File: src/rtl/hazard_ctrl_pkg.sv
// Shared types for the pipeline hazard controller: forward-select codes and FSM states.
package hazard_ctrl_pkg;

  typedef enum logic [1:0] {
    FWD_RF  = 2'b00,
    FWD_MEM = 2'b01,
    FWD_WB  = 2'b10
  } fwd_sel_t;

  typedef enum logic [1:0] {
    RUN      = 2'b00,
    LU_STALL = 2'b01,
    MEM_WAIT = 2'b10,
    FLUSH    = 2'b11
  } hz_state_t;

endpackage

File: src/rtl/hazard_fwd.sv
// Combinational ALU operand forward select for one source register; MEM beats WB, r0 never forwards.
module hazard_fwd
  import hazard_ctrl_pkg::*;
#(
  parameter int REG_W = 5
) (
  input  logic [REG_W-1:0] src_ex,
  input  logic [REG_W-1:0] rw_mem,
  input  logic             mem_regwrite,
  input  logic [REG_W-1:0] rw_wb,
  input  logic             wb_regwrite,
  output fwd_sel_t         sel
);

  // Pick the youngest in-flight producer of src_ex.
  always_comb begin
    if (mem_regwrite && (rw_mem != {REG_W{1'b0}}) && (rw_mem == src_ex)) begin
      sel = FWD_MEM;
    end else if (wb_regwrite && (rw_wb != {REG_W{1'b0}}) && (rw_wb == src_ex)) begin
      sel = FWD_WB;
    end else begin
      sel = FWD_RF;
    end
  end

endmodule

File: src/rtl/hazard_ctrl.sv
// Pipeline hazard controller: load-use stalls, D-cache miss freeze, redirect flush, operand forwarding.
// Optional saturating perf counters are built when HAZARD_PERF_EN is defined.
module hazard_ctrl
  import hazard_ctrl_pkg::*;
#(
  parameter int REG_W        = 5,
  parameter int LU_CYCLES    = 1,
  parameter int FLUSH_CYCLES = 1,
  parameter int CNT_W        = 16
) (
  input  logic             CLK,
  input  logic             RST,
  input  logic [REG_W-1:0] rs_dec,
  input  logic [REG_W-1:0] rt_dec,
  input  logic [REG_W-1:0] rs_ex,
  input  logic [REG_W-1:0] rt_ex,
  input  logic [REG_W-1:0] rd_ex,
  input  logic             ex_memread,
  input  logic [REG_W-1:0] rw_mem,
  input  logic             mem_regwrite,
  input  logic [REG_W-1:0] rw_wb,
  input  logic             wb_regwrite,
  input  logic             mem_req,
  input  logic             dhit,
  input  logic             redirect,
  output logic             freeze_fd,
  output logic             freeze_dex,
  output logic             freeze_xm,
  output logic             flush_fd,
  output logic             flush_dex,
  output logic [1:0]       fwd_a_sel,
  output logic [1:0]       fwd_b_sel
`ifdef HAZARD_PERF_EN
  ,
  output logic [CNT_W-1:0] stall_cnt,
  output logic [CNT_W-1:0] flush_cnt
`endif
);

  if (LU_CYCLES < 1 || LU_CYCLES > 3 || FLUSH_CYCLES < 1 || FLUSH_CYCLES > 3 || CNT_W < 1)
  begin : g_param_range
    $error("hazard_ctrl: parameter out of range");
  end

  localparam logic [1:0] LU_RELOAD = 2'(LU_CYCLES - 1);
  localparam logic [1:0] FL_RELOAD = 2'(FLUSH_CYCLES - 1);

  hz_state_t  state_r, state_nx_s;
  logic [1:0] lu_cnt_r, lu_cnt_nx_s, fl_cnt_r, fl_cnt_nx_s;
  logic       redir_pend_r, redir_pend_nx_s;
  logic       miss_s, lu_s, run_like_s, run_redir_s;
  logic       frz_fd_s, frz_dex_s, frz_xm_s, fl_fd_s, fl_dex_s, redir_svc_s;
  fwd_sel_t   fwd_a_s, fwd_b_s;

  assign miss_s = mem_req & ~dhit;
  assign lu_s   = ex_memread & (rd_ex != {REG_W{1'b0}}) & ((rd_ex == rs_dec) | (rd_ex == rt_dec));

  // Decide whether this cycle is evaluated with idle-pipeline rules and which redirect applies.
  always_comb begin
    run_like_s  = 1'b0;
    run_redir_s = redirect;
    case (state_r)
      RUN:      run_like_s = 1'b1;
      LU_STALL: run_like_s = miss_s | redirect;
      MEM_WAIT: begin
        run_like_s  = ~miss_s;
        run_redir_s = redir_pend_r | redirect;
      end
      FLUSH:    run_like_s = ~miss_s & redirect;
      default:  run_like_s = 1'b1;
    endcase
  end

  // Next-state and same-cycle latch controls.
  always_comb begin
    state_nx_s      = state_r;
    lu_cnt_nx_s     = lu_cnt_r;
    fl_cnt_nx_s     = fl_cnt_r;
    redir_pend_nx_s = redir_pend_r;
    frz_fd_s        = 1'b0;
    frz_dex_s       = 1'b0;
    frz_xm_s        = 1'b0;
    fl_fd_s         = 1'b0;
    fl_dex_s        = 1'b0;
    redir_svc_s     = 1'b0;
    if (run_like_s) begin
      redir_pend_nx_s = miss_s & redirect;
      lu_cnt_nx_s     = 2'd0;
      fl_cnt_nx_s     = 2'd0;
      if (miss_s) begin
        {frz_fd_s, frz_dex_s, frz_xm_s} = 3'b111;
        state_nx_s = MEM_WAIT;
      end else if (run_redir_s) begin
        {fl_fd_s, fl_dex_s} = 2'b11;
        redir_svc_s = 1'b1;
        if (FLUSH_CYCLES > 1) begin
          state_nx_s  = FLUSH;
          fl_cnt_nx_s = FL_RELOAD;
        end else begin
          state_nx_s = RUN;
        end
      end else if (lu_s) begin
        frz_fd_s = 1'b1;
        fl_dex_s = 1'b1;
        if (LU_CYCLES > 1) begin
          state_nx_s  = LU_STALL;
          lu_cnt_nx_s = LU_RELOAD;
        end else begin
          state_nx_s = RUN;
        end
      end else begin
        state_nx_s = RUN;
      end
    end else begin
      case (state_r)
        LU_STALL: begin
          frz_fd_s = 1'b1;
          fl_dex_s = 1'b1;
          if (lu_cnt_r <= 2'd1) begin
            state_nx_s  = RUN;
            lu_cnt_nx_s = 2'd0;
          end else begin
            lu_cnt_nx_s = lu_cnt_r - 2'd1;
          end
        end
        MEM_WAIT: begin
          {frz_fd_s, frz_dex_s, frz_xm_s} = 3'b111;
          redir_pend_nx_s = redir_pend_r | redirect;
        end
        FLUSH: begin
          if (miss_s) begin
            {frz_fd_s, frz_dex_s, frz_xm_s} = 3'b111;
            state_nx_s      = MEM_WAIT;
            redir_pend_nx_s = 1'b0;
            fl_cnt_nx_s     = 2'd0;
          end else begin
            fl_fd_s = 1'b1;
            if (fl_cnt_r <= 2'd1) begin
              state_nx_s  = RUN;
              fl_cnt_nx_s = 2'd0;
            end else begin
              fl_cnt_nx_s = fl_cnt_r - 2'd1;
            end
          end
        end
        default: state_nx_s = RUN;
      endcase
    end
  end

  // State, countdowns and deferred-redirect flag.
  always_ff @(posedge CLK or posedge RST) begin
    if (RST) begin
      state_r      <= RUN;
      lu_cnt_r     <= 2'd0;
      fl_cnt_r     <= 2'd0;
      redir_pend_r <= 1'b0;
    end else begin
      state_r      <= state_nx_s;
      lu_cnt_r     <= lu_cnt_nx_s;
      fl_cnt_r     <= fl_cnt_nx_s;
      redir_pend_r <= redir_pend_nx_s;
    end
  end

  // Controls are forced quiet while reset is asserted, even mid-cycle.
  assign freeze_fd  = frz_fd_s  & ~RST;
  assign freeze_dex = frz_dex_s & ~RST;
  assign freeze_xm  = frz_xm_s  & ~RST;
  assign flush_fd   = fl_fd_s   & ~RST;
  assign flush_dex  = fl_dex_s  & ~RST;

  hazard_fwd #(.REG_W(REG_W)) u_fwd_a (
    .src_ex(rs_ex), .rw_mem(rw_mem), .mem_regwrite(mem_regwrite),
    .rw_wb(rw_wb), .wb_regwrite(wb_regwrite), .sel(fwd_a_s)
  );

  hazard_fwd #(.REG_W(REG_W)) u_fwd_b (
    .src_ex(rt_ex), .rw_mem(rw_mem), .mem_regwrite(mem_regwrite),
    .rw_wb(rw_wb), .wb_regwrite(wb_regwrite), .sel(fwd_b_s)
  );

  assign fwd_a_sel = fwd_a_s;
  assign fwd_b_sel = fwd_b_s;

`ifdef HAZARD_PERF_EN
  logic [CNT_W-1:0] stall_cnt_r, flush_cnt_r;

  // Saturating counts of frozen cycles and serviced redirects.
  always_ff @(posedge CLK or posedge RST) begin
    if (RST) begin
      stall_cnt_r <= {CNT_W{1'b0}};
      flush_cnt_r <= {CNT_W{1'b0}};
    end else begin
      if ((frz_fd_s | frz_dex_s | frz_xm_s) && (stall_cnt_r != {CNT_W{1'b1}})) begin
        stall_cnt_r <= stall_cnt_r + {{(CNT_W-1){1'b0}}, 1'b1};
      end
      if (redir_svc_s && (flush_cnt_r != {CNT_W{1'b1}})) begin
        flush_cnt_r <= flush_cnt_r + {{(CNT_W-1){1'b0}}, 1'b1};
      end
    end
  end

  assign stall_cnt = stall_cnt_r;
  assign flush_cnt = flush_cnt_r;
`else
  logic unused_s;
  assign unused_s = redir_svc_s;
`endif

endmodule

File: config.mk
export PLATFORM = ihp-sg13g2
export DESIGN_NAME = hazard_ctrl
export DESIGN_NICKNAME = d
export VERILOG_FILES = /design/src/rtl/hazard_ctrl_pkg.sv /design/src/rtl/hazard_fwd.sv /design/src/rtl/hazard_ctrl.sv
export SDC_FILE = /design/constraint.sdc
export NUM_CORES = 1
export LEC_CHECK = 0
export BUFFER_PORTS_ARGS = -buffer_cell sg13g2_buf_2
export CAP_MARGIN = 20
export CORE_AREA = 18 18 81 84
export CTS_BUF_LIST = sg13g2_buf_8
export DETAILED_ROUTE_END_ITERATION = 8
export DIE_AREA = 0 0 99 102
export GPL_TIMING_DRIVEN = 0
export SKIP_CTS_REPAIR_TIMING = 1
export SLEW_MARGIN = 5
export SYNTH_ARGS = -nofsm -noshare
export SYNTH_HDL_FRONTEND = slang
export SYNTH_SLANG_ARGS = --single-unit
File: constraint.sdc
create_clock -name CLK -period 0.8 [get_ports CLK]
set_input_delay 0.08 -clock CLK [delete_from_list [all_inputs] [get_ports CLK]]
set_output_delay 0.08 -clock CLK [all_outputs]
set_load 0.005 [all_outputs]
==> reports/metrics.yaml, run 1 <==
synthFlopType: "dfrbpq_1"
tns_ns: -0.4616
cp_max_fo: 3
antenna_found_initial: 0
die_h_um: 102
slew_violations: 0
endpoint_kind: "output port"
rsz0062_at_grt: "yes"
cts_buffers: 3
htreeDepth: 1
final_cells: 123
critPathKind: "in -> out"
max_slew_margin: 0.9161
syn_avg_cell_area_sq_um: 13.12
drive_gt1_frac: 0.4878
fanout_violations: 0
coreArea_sq_mm: 0.004010
yosysSeqAreaShare: 0.1149
grt_pass1_wl_mm: 4.716
globalplace.congestion: 0.5747
synth_area_leaders: "xor2_1 (41%), dfrbpq_1 (11%), xnor2_1 (10%), or4_1 (8.5%), o21ai_1 (5.3%)"
maxCapViolCount: 0
grt_max_degree: 5
path_clk_slew_ns: 0.02
nets: 168
grt_pass1_vias: 662
firstDrtPassIters: 4
dp_cells: 116
vdd_drop_max_mv: 1.184
power_density_mw_per_mm2: 466.0
initial_core_util: 0.2127
violations: "negative setup slack"
yosysWarnings: 1
synth_top_cell_by_area: "xor2_1"
ioPinCount: 52
vias: 650
dieArea_sq_mm: 0.01010
insertedDiodeCount: 0
status: "complete, but fails checks"
synthTopCellsByCount: "xor2_1 (24), xnor2_1 (6), o21ai_1 (5), or4_1 (5), nor4_1 (4)"
syn_nets: 108
fin_crit_sh: 1.213
critPathLaunchType: "primary input"
synth_most_common_cell: "xor2_1"
fill_cells: 276
clk_latency_ns: 0.12
synthCells: 65
clock_sinks: 2
leakage_nw: 159.0
drt-initial-drc-count: 55
netlist.area_leader.share: 0.4085
finalCriticalPeriod_ns: 0.9703
setup-violations-final: 4
final_hold_viol_count: 0
syn_area_sq_um: 852.8
grt.overflow.total: 0
grt_usage: 0.04485
cts_root_buf: "buf_8"
area_delta_synth_final_pct: 90.43
worst_pin_slew_ns: 0.2103
drtAntennaViolNets: 0
vias_per_cell: 5.285
n_tap_cell: 0
fmax_mhz: 1031
fin_skew_ns: 0.001484
crit_required_ns: 0.72
yosysUniqueCellTypes: 17
cts_tree: "built"
portBuffers: 51
fin_ws_ns: -0.1703
ys_seq_elements: 2
drt_wl_total_mm: 3.465
die_w_um: 99
reg2reg_setup_slack_ns: 0.37
clockBufferDepth: 2
routedWlPerCell_um: 28.17
rows: 17
hold_class: "in -> reg"
worstPathArrival_ns: 0.89
remaining_drc_errors: 0
## registers in the layout, indices dropped and copies added, names as in the netlist
name,cells
state_r,1
redir_pend_r,1
## worst paths after layout
check	startpoint	endpoint	depth (start not counted)
worst max-delay path	rw_mem[4]	fwd_b_sel[1]	6
worst min-delay path	dhit	state_r[1]$_DFFE_PP0P_	2
worst max register to register	redir_pend_r$_DFF_PP0_	redir_pend_r$_DFF_PP0_	2
worst min register to register	state_r[1]$_DFFE_PP0P_	redir_pend_r$_DFF_PP0_	2
max in group asynchronous	RST	state_r[1]$_DFFE_PP0P_	2
min in group asynchronous	RST	redir_pend_r$_DFF_PP0_	2
## critical path, cell delays in order
cell and delay [ns]:
buf_16 0.06, or4_1 0.20, o21ai_1 0.20, nor4_2 0.11
nor4_2 0.13, buf_2 0.12
## area by class of cell
type / instances / area [sq um] / area share
Inverter: 3 / 16.33 / 0.01006
Clock buffer: 3 / 70.76 / 0.04358
Multi-Input combinational cell: 59 / 787.5 / 0.4849
Timing Repair Buffer: 55 / 644.1 / 0.3966
Sequential cell: 2 / 97.98 / 0.06034
Buffer: 1 / 7.258 / 0.004469
## power breakdown
part | internal [W] | switching [W] | total [W]
Sequential | 0.000140 | 0.00000130 | 0.000142
Combinational | 0.000164 | 0.000108 | 0.000272
Clock | 0.000274 | 0.0000693 | 0.000343
## through the flow
step	util	setup slack [ns]	power [W]	hold WS (ns)	cell area [sq um]
2_1_floorplan	-	0.08685	0.0002401	0.1564	852.8
3_3_place_gp	0.3281	-0.1400	0.0003527	0.2295	1315
3_5_place_dp	0.3281	-0.1744	0.0003627	0.2359	1315
4_1_cts	0.3457	-0.1746	0.0007084	0.1131	1386
5_1_grt	0.4050	-0.2304	0.0007941	0.1229	1624
6_report	0.4050	-0.1703	0.0007567	0.1117	1624
## cells by family after synthesis
kind of cell,synth area share
compound gates,0.07655
xor+xnor,0.5107
buf+inv,0.02766
flops,0.1149
simple gates,0.2702
## per-layer routing
| metal | vias up | GRT usage | share of wire | routed length [um] |
|---|---|---|---|---|
| Metal5 | - | 0 | 0 | 0 |
| Metal4 | 0 | 0 | 0.026 | 91 |
| Metal3 | 22 | 0.06800 | 0.44 | 1512 |
| Metal2 | 285 | 0.1161 | 0.54 | 1861 |
| Metal1 | 343 | - | - | - |
## cell usage in the layout (no fill, tap or decap), drive strengths merged
cell / instances
o21ai: 5
a21oi: 1
nand3: 2
nor4: 4
dfrbpq: 2
xor2: 24
nor3: 2
inv: 3
a22oi: 1
buf: 59
nor2b: 2
nor2: 3
xnor2: 6
nand2: 1
or4: 5
nand2b: 2
nand3b: 1
Note: power is estimated with default switching activity, not from simulation.
==> run 2: changes to the inputs <==
--- a/config.mk
+++ b/config.mk
@@ -7,11 +7,13 @@
 export LEC_CHECK = 0
 export BUFFER_PORTS_ARGS = -buffer_cell sg13g2_buf_2
 export CAP_MARGIN = 20
-export CORE_AREA = 18 18 81 84
+export CELL_PAD_IN_SITES_DETAIL_PLACEMENT = 1
+export CELL_PAD_IN_SITES_GLOBAL_PLACEMENT = 2
+export CORE_UTILIZATION = 20
 export CTS_BUF_LIST = sg13g2_buf_8
 export DETAILED_ROUTE_END_ITERATION = 8
-export DIE_AREA = 0 0 99 102
 export GPL_TIMING_DRIVEN = 0
+export PLACE_DENSITY_LB_ADDON = 0.1
 export SKIP_CTS_REPAIR_TIMING = 1
 export SLEW_MARGIN = 5
 export SYNTH_ARGS = -nofsm -noshare
==> reports/metrics.yaml, run 2 (synthesis results as in run 1) <==
grt_pass1_vias: 701  # +5.9%
routedWlPerCell_um: 27.15  # -3.6%
finalPower_w: 0.0007405  # -2.2%
cts_buffers: 3  # unchanged
final_hold_viol_count: 0  # unchanged
vias: 592  # -8.9%
initial_core_util: 0.2176  # +0.004923
grt_max_degree: 5  # unchanged
insertedDiodeCount: 0  # unchanged
fin_crit_sh: 1.168  # -0.04498
fmax_mhz: 1070  # +3.9%
clockBufferDepth: 2  # unchanged
cts_tree: "built"
critPathKind: "in -> out"
remaining_drc_errors: 0  # unchanged
crit_required_ns: 0.72  # about the same
violations: "negative setup slack"
fin_skew_ns: 0.0003171  # -0.001167 ns
cp_max_fo: 3  # unchanged
drive_gt1_frac: 0.4918  # +0.003998
grt_usage: 0.04241  # -0.002437
fanout_violations: 0  # unchanged
htreeDepth: 1  # unchanged
area_delta_synth_final_pct: 89.79
mostFrequentLayoutCells: "buf_2 (45), xor2_1 (24), xnor2_1 (6), buf_8 (6)"
cts_root_buf: "buf_8"
finalCriticalPeriod_ns: 0.9343  # -0.03598 ns
dp_slack_ns: -0.1823  # -0.007897 ns
power_density_mw_per_mm2: 457.5  # -1.8%
fin_ws_ns: -0.1343  # +0.03598 ns
coreArea_sq_mm: 0.003919  # -2.3%
final_common_cell: "buf_2"
path_clk_slew_ns: 0.02  # about the same
n_tap_cell: 0  # unchanged
portBuffers: 51  # unchanged
grt_pass1_wl_mm: 4.442  # -5.8%
rows: 16  # -1
reg_top3: "redir_pend_r x1, state_r x1"
drt-initial-drc-count: 15  # -73%
fill_cells: 305  # +11%
finalCoreUtilization: 0.4130  # +0.007986
die_h_um: 100.3  # -1.7%
die_w_um: 100.3  # +1.3%
nets: 167  # -0.60%
dieArea_sq_mm: 0.01006  # -0.38%
tns_ns: -0.3617  # +0.09990 ns
clock_sinks: 2  # unchanged
rsz0062_at_grt: "yes"
drtAntennaViolNets: 0  # unchanged
slew_violations: 0  # unchanged
clk_latency_ns: 0.11  # about the same
globalplace.congestion: 0.5565  # -3.2%
antenna_found_initial: 0  # unchanged
status: "complete, but fails checks"
hpwl_mm: 2.814
vdd_drop_max_mv: 1.169  # -1.3%
ioPinCount: 52  # unchanged
vias_per_cell: 4.852  # -8.2%
holdWs_ns: 0.1164  # +0.004733 ns
setup-violations-final: 4  # unchanged
max_slew_margin: 0.9184  # +0.002262
critPathLaunchType: "primary input"
grt.overflow.total: 0  # unchanged
maxCapViolCount: 0  # unchanged
leakage_nw: 143.5  # -9.8%
worst_pin_slew_ns: 0.2046  # -0.005671 ns
hold_class: "in -> reg"
firstDrtPassIters: 2  # -2
endpoint_kind: "output port"
reg2reg_setup_slack_ns: 0.34  # -0.03 ns
drt_wl_total_mm: 3.312  # -4.4%
worstPathArrival_ns: 0.85  # -0.04 ns
-- run 2: cell count changes in the layout (fill, tap and decap cells not counted), sizes merged --
cell / before / now
buf: 59 / 58
-- run 2: layout make-up --
| cell class | instances | area [sq um] | share of cell area |
|---|---|---|---|
| buffer | 1 | 7.258 | 0.004484 |
| clock buffer | 3 | 70.76 | 0.04372 |
| inverter | 3 | 16.33 | 0.01009 |
| multi-input combinational | 59 | 789.3 | 0.4877 |
| sequential | 2 | 97.98 | 0.06054 |
| timing repair buffer | 54 | 636.9 | 0.3935 |
-- run 2: power by group --
| group | total (W) | internal (W) | switching (W) |
|---|---|---|---|
| Clock | 0.000329 | 0.000273 | 0.0000556 |
| Combinational | 0.000270 | 0.000164 | 0.000106 |
| Sequential | 0.000141 | 0.000140 | 0.000000691 |
| Total | 0.000740 | 0.000578 | 0.000163 |
-- run 2: per-stage QoR --
| stage | instances | cell area, sq um |
|---|---|---|
| after floorplan | 65 | 852.8 |
| after global placement | 116 | 1315 |
| after detailed placement | 116 | 1315 |
| after CTS | 119 | 1386 |
| after global routing | 122 | 1618 |
| final | 122 | 1618 |
-- run 2: worst max-delay path, cell delays in order --
cell and delay [ns]:
buf_16 0.06, or4_1 0.20, o21ai_1 0.20, nor4_2 0.11
nor4_2 0.10, buf_2 0.11
-- run 2: path summary, 6_finish.rpt --
| check | from | end | cells past startpoint |
|---|---|---|---|
| hold / removal | dhit | state_r[1]$_DFFE_PP0P_ | 2 |
| min in group asynchronous | RST | state_r[1]$_DFFE_PP0P_ | 2 |
| setup reg to reg | redir_pend_r$_DFF_PP0_ | redir_pend_r$_DFF_PP0_ | 2 |
| setup / recovery | rw_mem[4] | fwd_b_sel[1] | 6 |
| max in group asynchronous | RST | redir_pend_r$_DFF_PP0_ | 2 |
| hold reg to reg | state_r[1]$_DFFE_PP0P_ | redir_pend_r$_DFF_PP0_ | 2 |
-- run 2: per-layer routing --
metal | part of all wire | track usage | wire (um) | vias to the layer above
Metal5 | 0 | 0 | 0 | -
Metal4 | 0 | 0 | 0 | 0
Metal3 | 0.39 | 0.06669 | 1298 | 0
Metal2 | 0.61 | 0.1080 | 2014 | 253
Metal1 | - | - | - | 339
==> run 3: changes to the inputs <==
--- a/config.mk
+++ b/config.mk
@@ -5,13 +5,14 @@
 export SDC_FILE = /design/constraint.sdc
 export NUM_CORES = 1
 export LEC_CHECK = 0
-export BUFFER_PORTS_ARGS = -buffer_cell sg13g2_buf_2
 export CAP_MARGIN = 20
 export CELL_PAD_IN_SITES_DETAIL_PLACEMENT = 1
 export CELL_PAD_IN_SITES_GLOBAL_PLACEMENT = 2
-export CORE_UTILIZATION = 20
+export CORE_AREA = 18 18 81 84
 export CTS_BUF_LIST = sg13g2_buf_8
 export DETAILED_ROUTE_END_ITERATION = 8
+export DIE_AREA = 0 0 99 102
+export DONT_BUFFER_PORTS = 1
 export GPL_TIMING_DRIVEN = 0
 export PLACE_DENSITY_LB_ADDON = 0.1
 export SKIP_CTS_REPAIR_TIMING = 1
==> reports/metrics.yaml, run 3 (synthesis results as in run 1) <==
cts_buffers: 3  # unchanged
power_density_mw_per_mm2: 604.0  # +32%
cts_root_buf: "buf_8"
worstPathArrival_ns: 0.67  # -0.18 ns
max_slew_margin: 0.9233  # +0.004895
globalplace.congestion: 0.5558  # -0.13%
path_clk_slew_ns: 0.02  # about the same
crit_top_cell: "nor4_2"
htreeDepth: 1  # unchanged
regArea_sq_um: 97.98  # unchanged
p_clk_frac: 0.556  # +0.111
antenna_found_initial: 0  # unchanged
die_w_um: 99  # -1.3%
grt_usage: 0.03588  # -0.006533
insertedDiodeCount: 0  # unchanged
slew_violations: 0  # unchanged
fin_crit_sh: 0.9333  # -0.2345
drt_wl_total_mm: 2.646  # -20%
p_sw_w: 0.0001080  # -34%
vias_per_cell: 6.072  # +25%
endpoint_kind: "output port"
worst-path-buf-inv: 1  # -1
cp_cell_sequence: "or4_1 > o21ai_1 > buf_2 > nor4_2 > nor4_2"
status: "finished clean"
critPathLaunchType: "primary input"
internal_power_w: 0.0004847  # -16%
die_h_um: 102  # +1.7%
drtAntennaViolNets: 0  # unchanged
tns_ns: 0  # +0.3617 ns
multi_input_area_sq_um: 780.2  # -1.1%
dp_cells: 65  # -44%
vdd_drop_max_mv: 2.759  # +140%
final_hold_viol_count: 0  # unchanged
clock_sinks: 2  # unchanged
fanout_violations: 0  # unchanged
remaining_drc_errors: 0  # unchanged
final_cells: 69  # -43%
portBuffers: 0  # -100%
dieArea_sq_mm: 0.01010  # +0.38%
seq_power_share: 0.239  # +0.048
clockBufferDepth: 2  # unchanged
rsz0062_at_grt: "no"
finalCriticalPeriod_ns: 0.7466  # -0.1876 ns
critPathTopFamily: "simple AND/OR/NAND/NOR gates"
area_delta_synth_final_pct: 15.11
hpwl_mm: 2.446  # -13%
ioPinCount: 52  # unchanged
worst_pin_slew_ns: 0.1923  # -0.01227 ns
drt-initial-drc-count: 12  # -3
reg_top3: "redir_pend_r x1, state_r x1"
hold_class: "in -> reg"
firstDrtPassIters: 4  # +2
clk_latency_ns: 0.11  # about the same
vias: 419  # -29%
mostFrequentLayoutCells: "xor2_1 (24), xnor2_1 (6), or4_1 (5), o21ai_1 (5), nor4_2 (4)"
nets: 114  # -32%
leakage_nw: 186.1  # +30%
cp_max_fo: 3  # unchanged
critPathKind: "in -> out"
fill_cells: 310  # +1.6%
maxCapViolCount: 0  # unchanged
fin_skew_ns: 0.0003548  # +0.00003768 ns
grt.overflow.total: 0  # unchanged
switching_share: 0.1821  # -0.03747
grt_max_degree: 5  # unchanged
initial_core_util: 0.2127  # -0.004923
dpl-instance-area_sq_um: 852.8  # -35%
setup-violations-final: 0  # -4
drive_gt1_frac: 0.1304  # -0.3614
finalCoreUtilization: 0.2448  # -0.1682
pwr-share-comb: 0.205  # -0.160
coreArea_sq_mm: 0.004010  # +2.3%
rows: 17  # +1
crit_required_ns: 0.72  # about the same
grt_pass1_wl_mm: 3.722  # -16%
n_tap_cell: 0  # unchanged
grt_pass1_vias: 490  # -30%
fin_area_sq_um: 981.6  # -39%
slowest_delay_ns: 0.20  # about the same
final_common_cell: "xor2_1"
cts_tree: "built"
routedWlPerCell_um: 38.35  # +41%
cp_slowest_cell: "or4_1"
fmax_mhz: 1339  # +25%
[run 3: cell types whose count changed in the layout (fill, tap and decap cells not counted)]
cell / delta
buf_16: -3
nor3_1: +2
buf_1: -3
a21oi_2: +1
buf_8: -3
nor3_2: -2
buf_2: -44
a21oi_1: -1
[run 3: power by group through the flow]
stage / clock network, W / registers, W / logic, W
3_5_place_dp: 0 / 0.000142 / 0.000113
3_3_place_gp: 0 / 0.000142 / 0.000112
4_1_cts: 0.000335 / 0.000141 / 0.000113
2_1_floorplan: 0 / 0.000142 / 0.0000985
6_report: 0.000330 / 0.000142 / 0.000121
5_1_grt: 0.000344 / 0.000142 / 0.000136
[run 3: stage by stage]
stage	hold slack [ns]	power [W]	setup slack [ns]
2_1_floorplan	0.1564	0.0002401	0.08685
3_3_place_gp	0.1714	0.0002535	-0.07472
3_5_place_dp	0.1714	0.0002548	-0.06787
4_1_cts	0.05113	0.0005892	-0.06969
5_1_grt	0.06001	0.0006215	0.005437
6_report	0.05201	0.0005929	0.05337
[run 3: worst reg2reg max path: cells and delay by family (launching register included)]
kind,cells,stage delay (ns)
simple gates,1,0.06
flops,1,0.17
compound gates,1,0.07
[run 3: final timing paths]
check,depth (start not counted),from,slack (ns),end
worst max register to register,2,redir_pend_r$_DFF_PP0_,0.37,redir_pend_r$_DFF_PP0_
worst max-delay path,5,rw_mem[0],0.05,fwd_b_sel[1]
max in group asynchronous,1,RST,0.63,redir_pend_r$_DFF_PP0_
min in group asynchronous,1,RST,0.15,state_r[1]$_DFFE_PP0P_
worst min-delay path,1,dhit,0.05,state_r[1]$_DFFE_PP0P_
worst min register to register,2,state_r[1]$_DFFE_PP0P_,0.32,redir_pend_r$_DFF_PP0_
[run 3: per-layer routing]
metal	vias up	wire length (um)	global-route usage
Metal1	233	-	-
Metal2	184	1479	0.09027
Metal3	2	1161	0.05648
Metal4	0	4	0
Metal5	-	0	0
[run 3: area by class of cell]
type,count,share of cell area
timing repair buffer,1,0.009242
clock buffer,3,0.07209
inverter,3,0.01664
sequential,2,0.09982
buffer,1,0.007394
multi-input combinational,59,0.7948
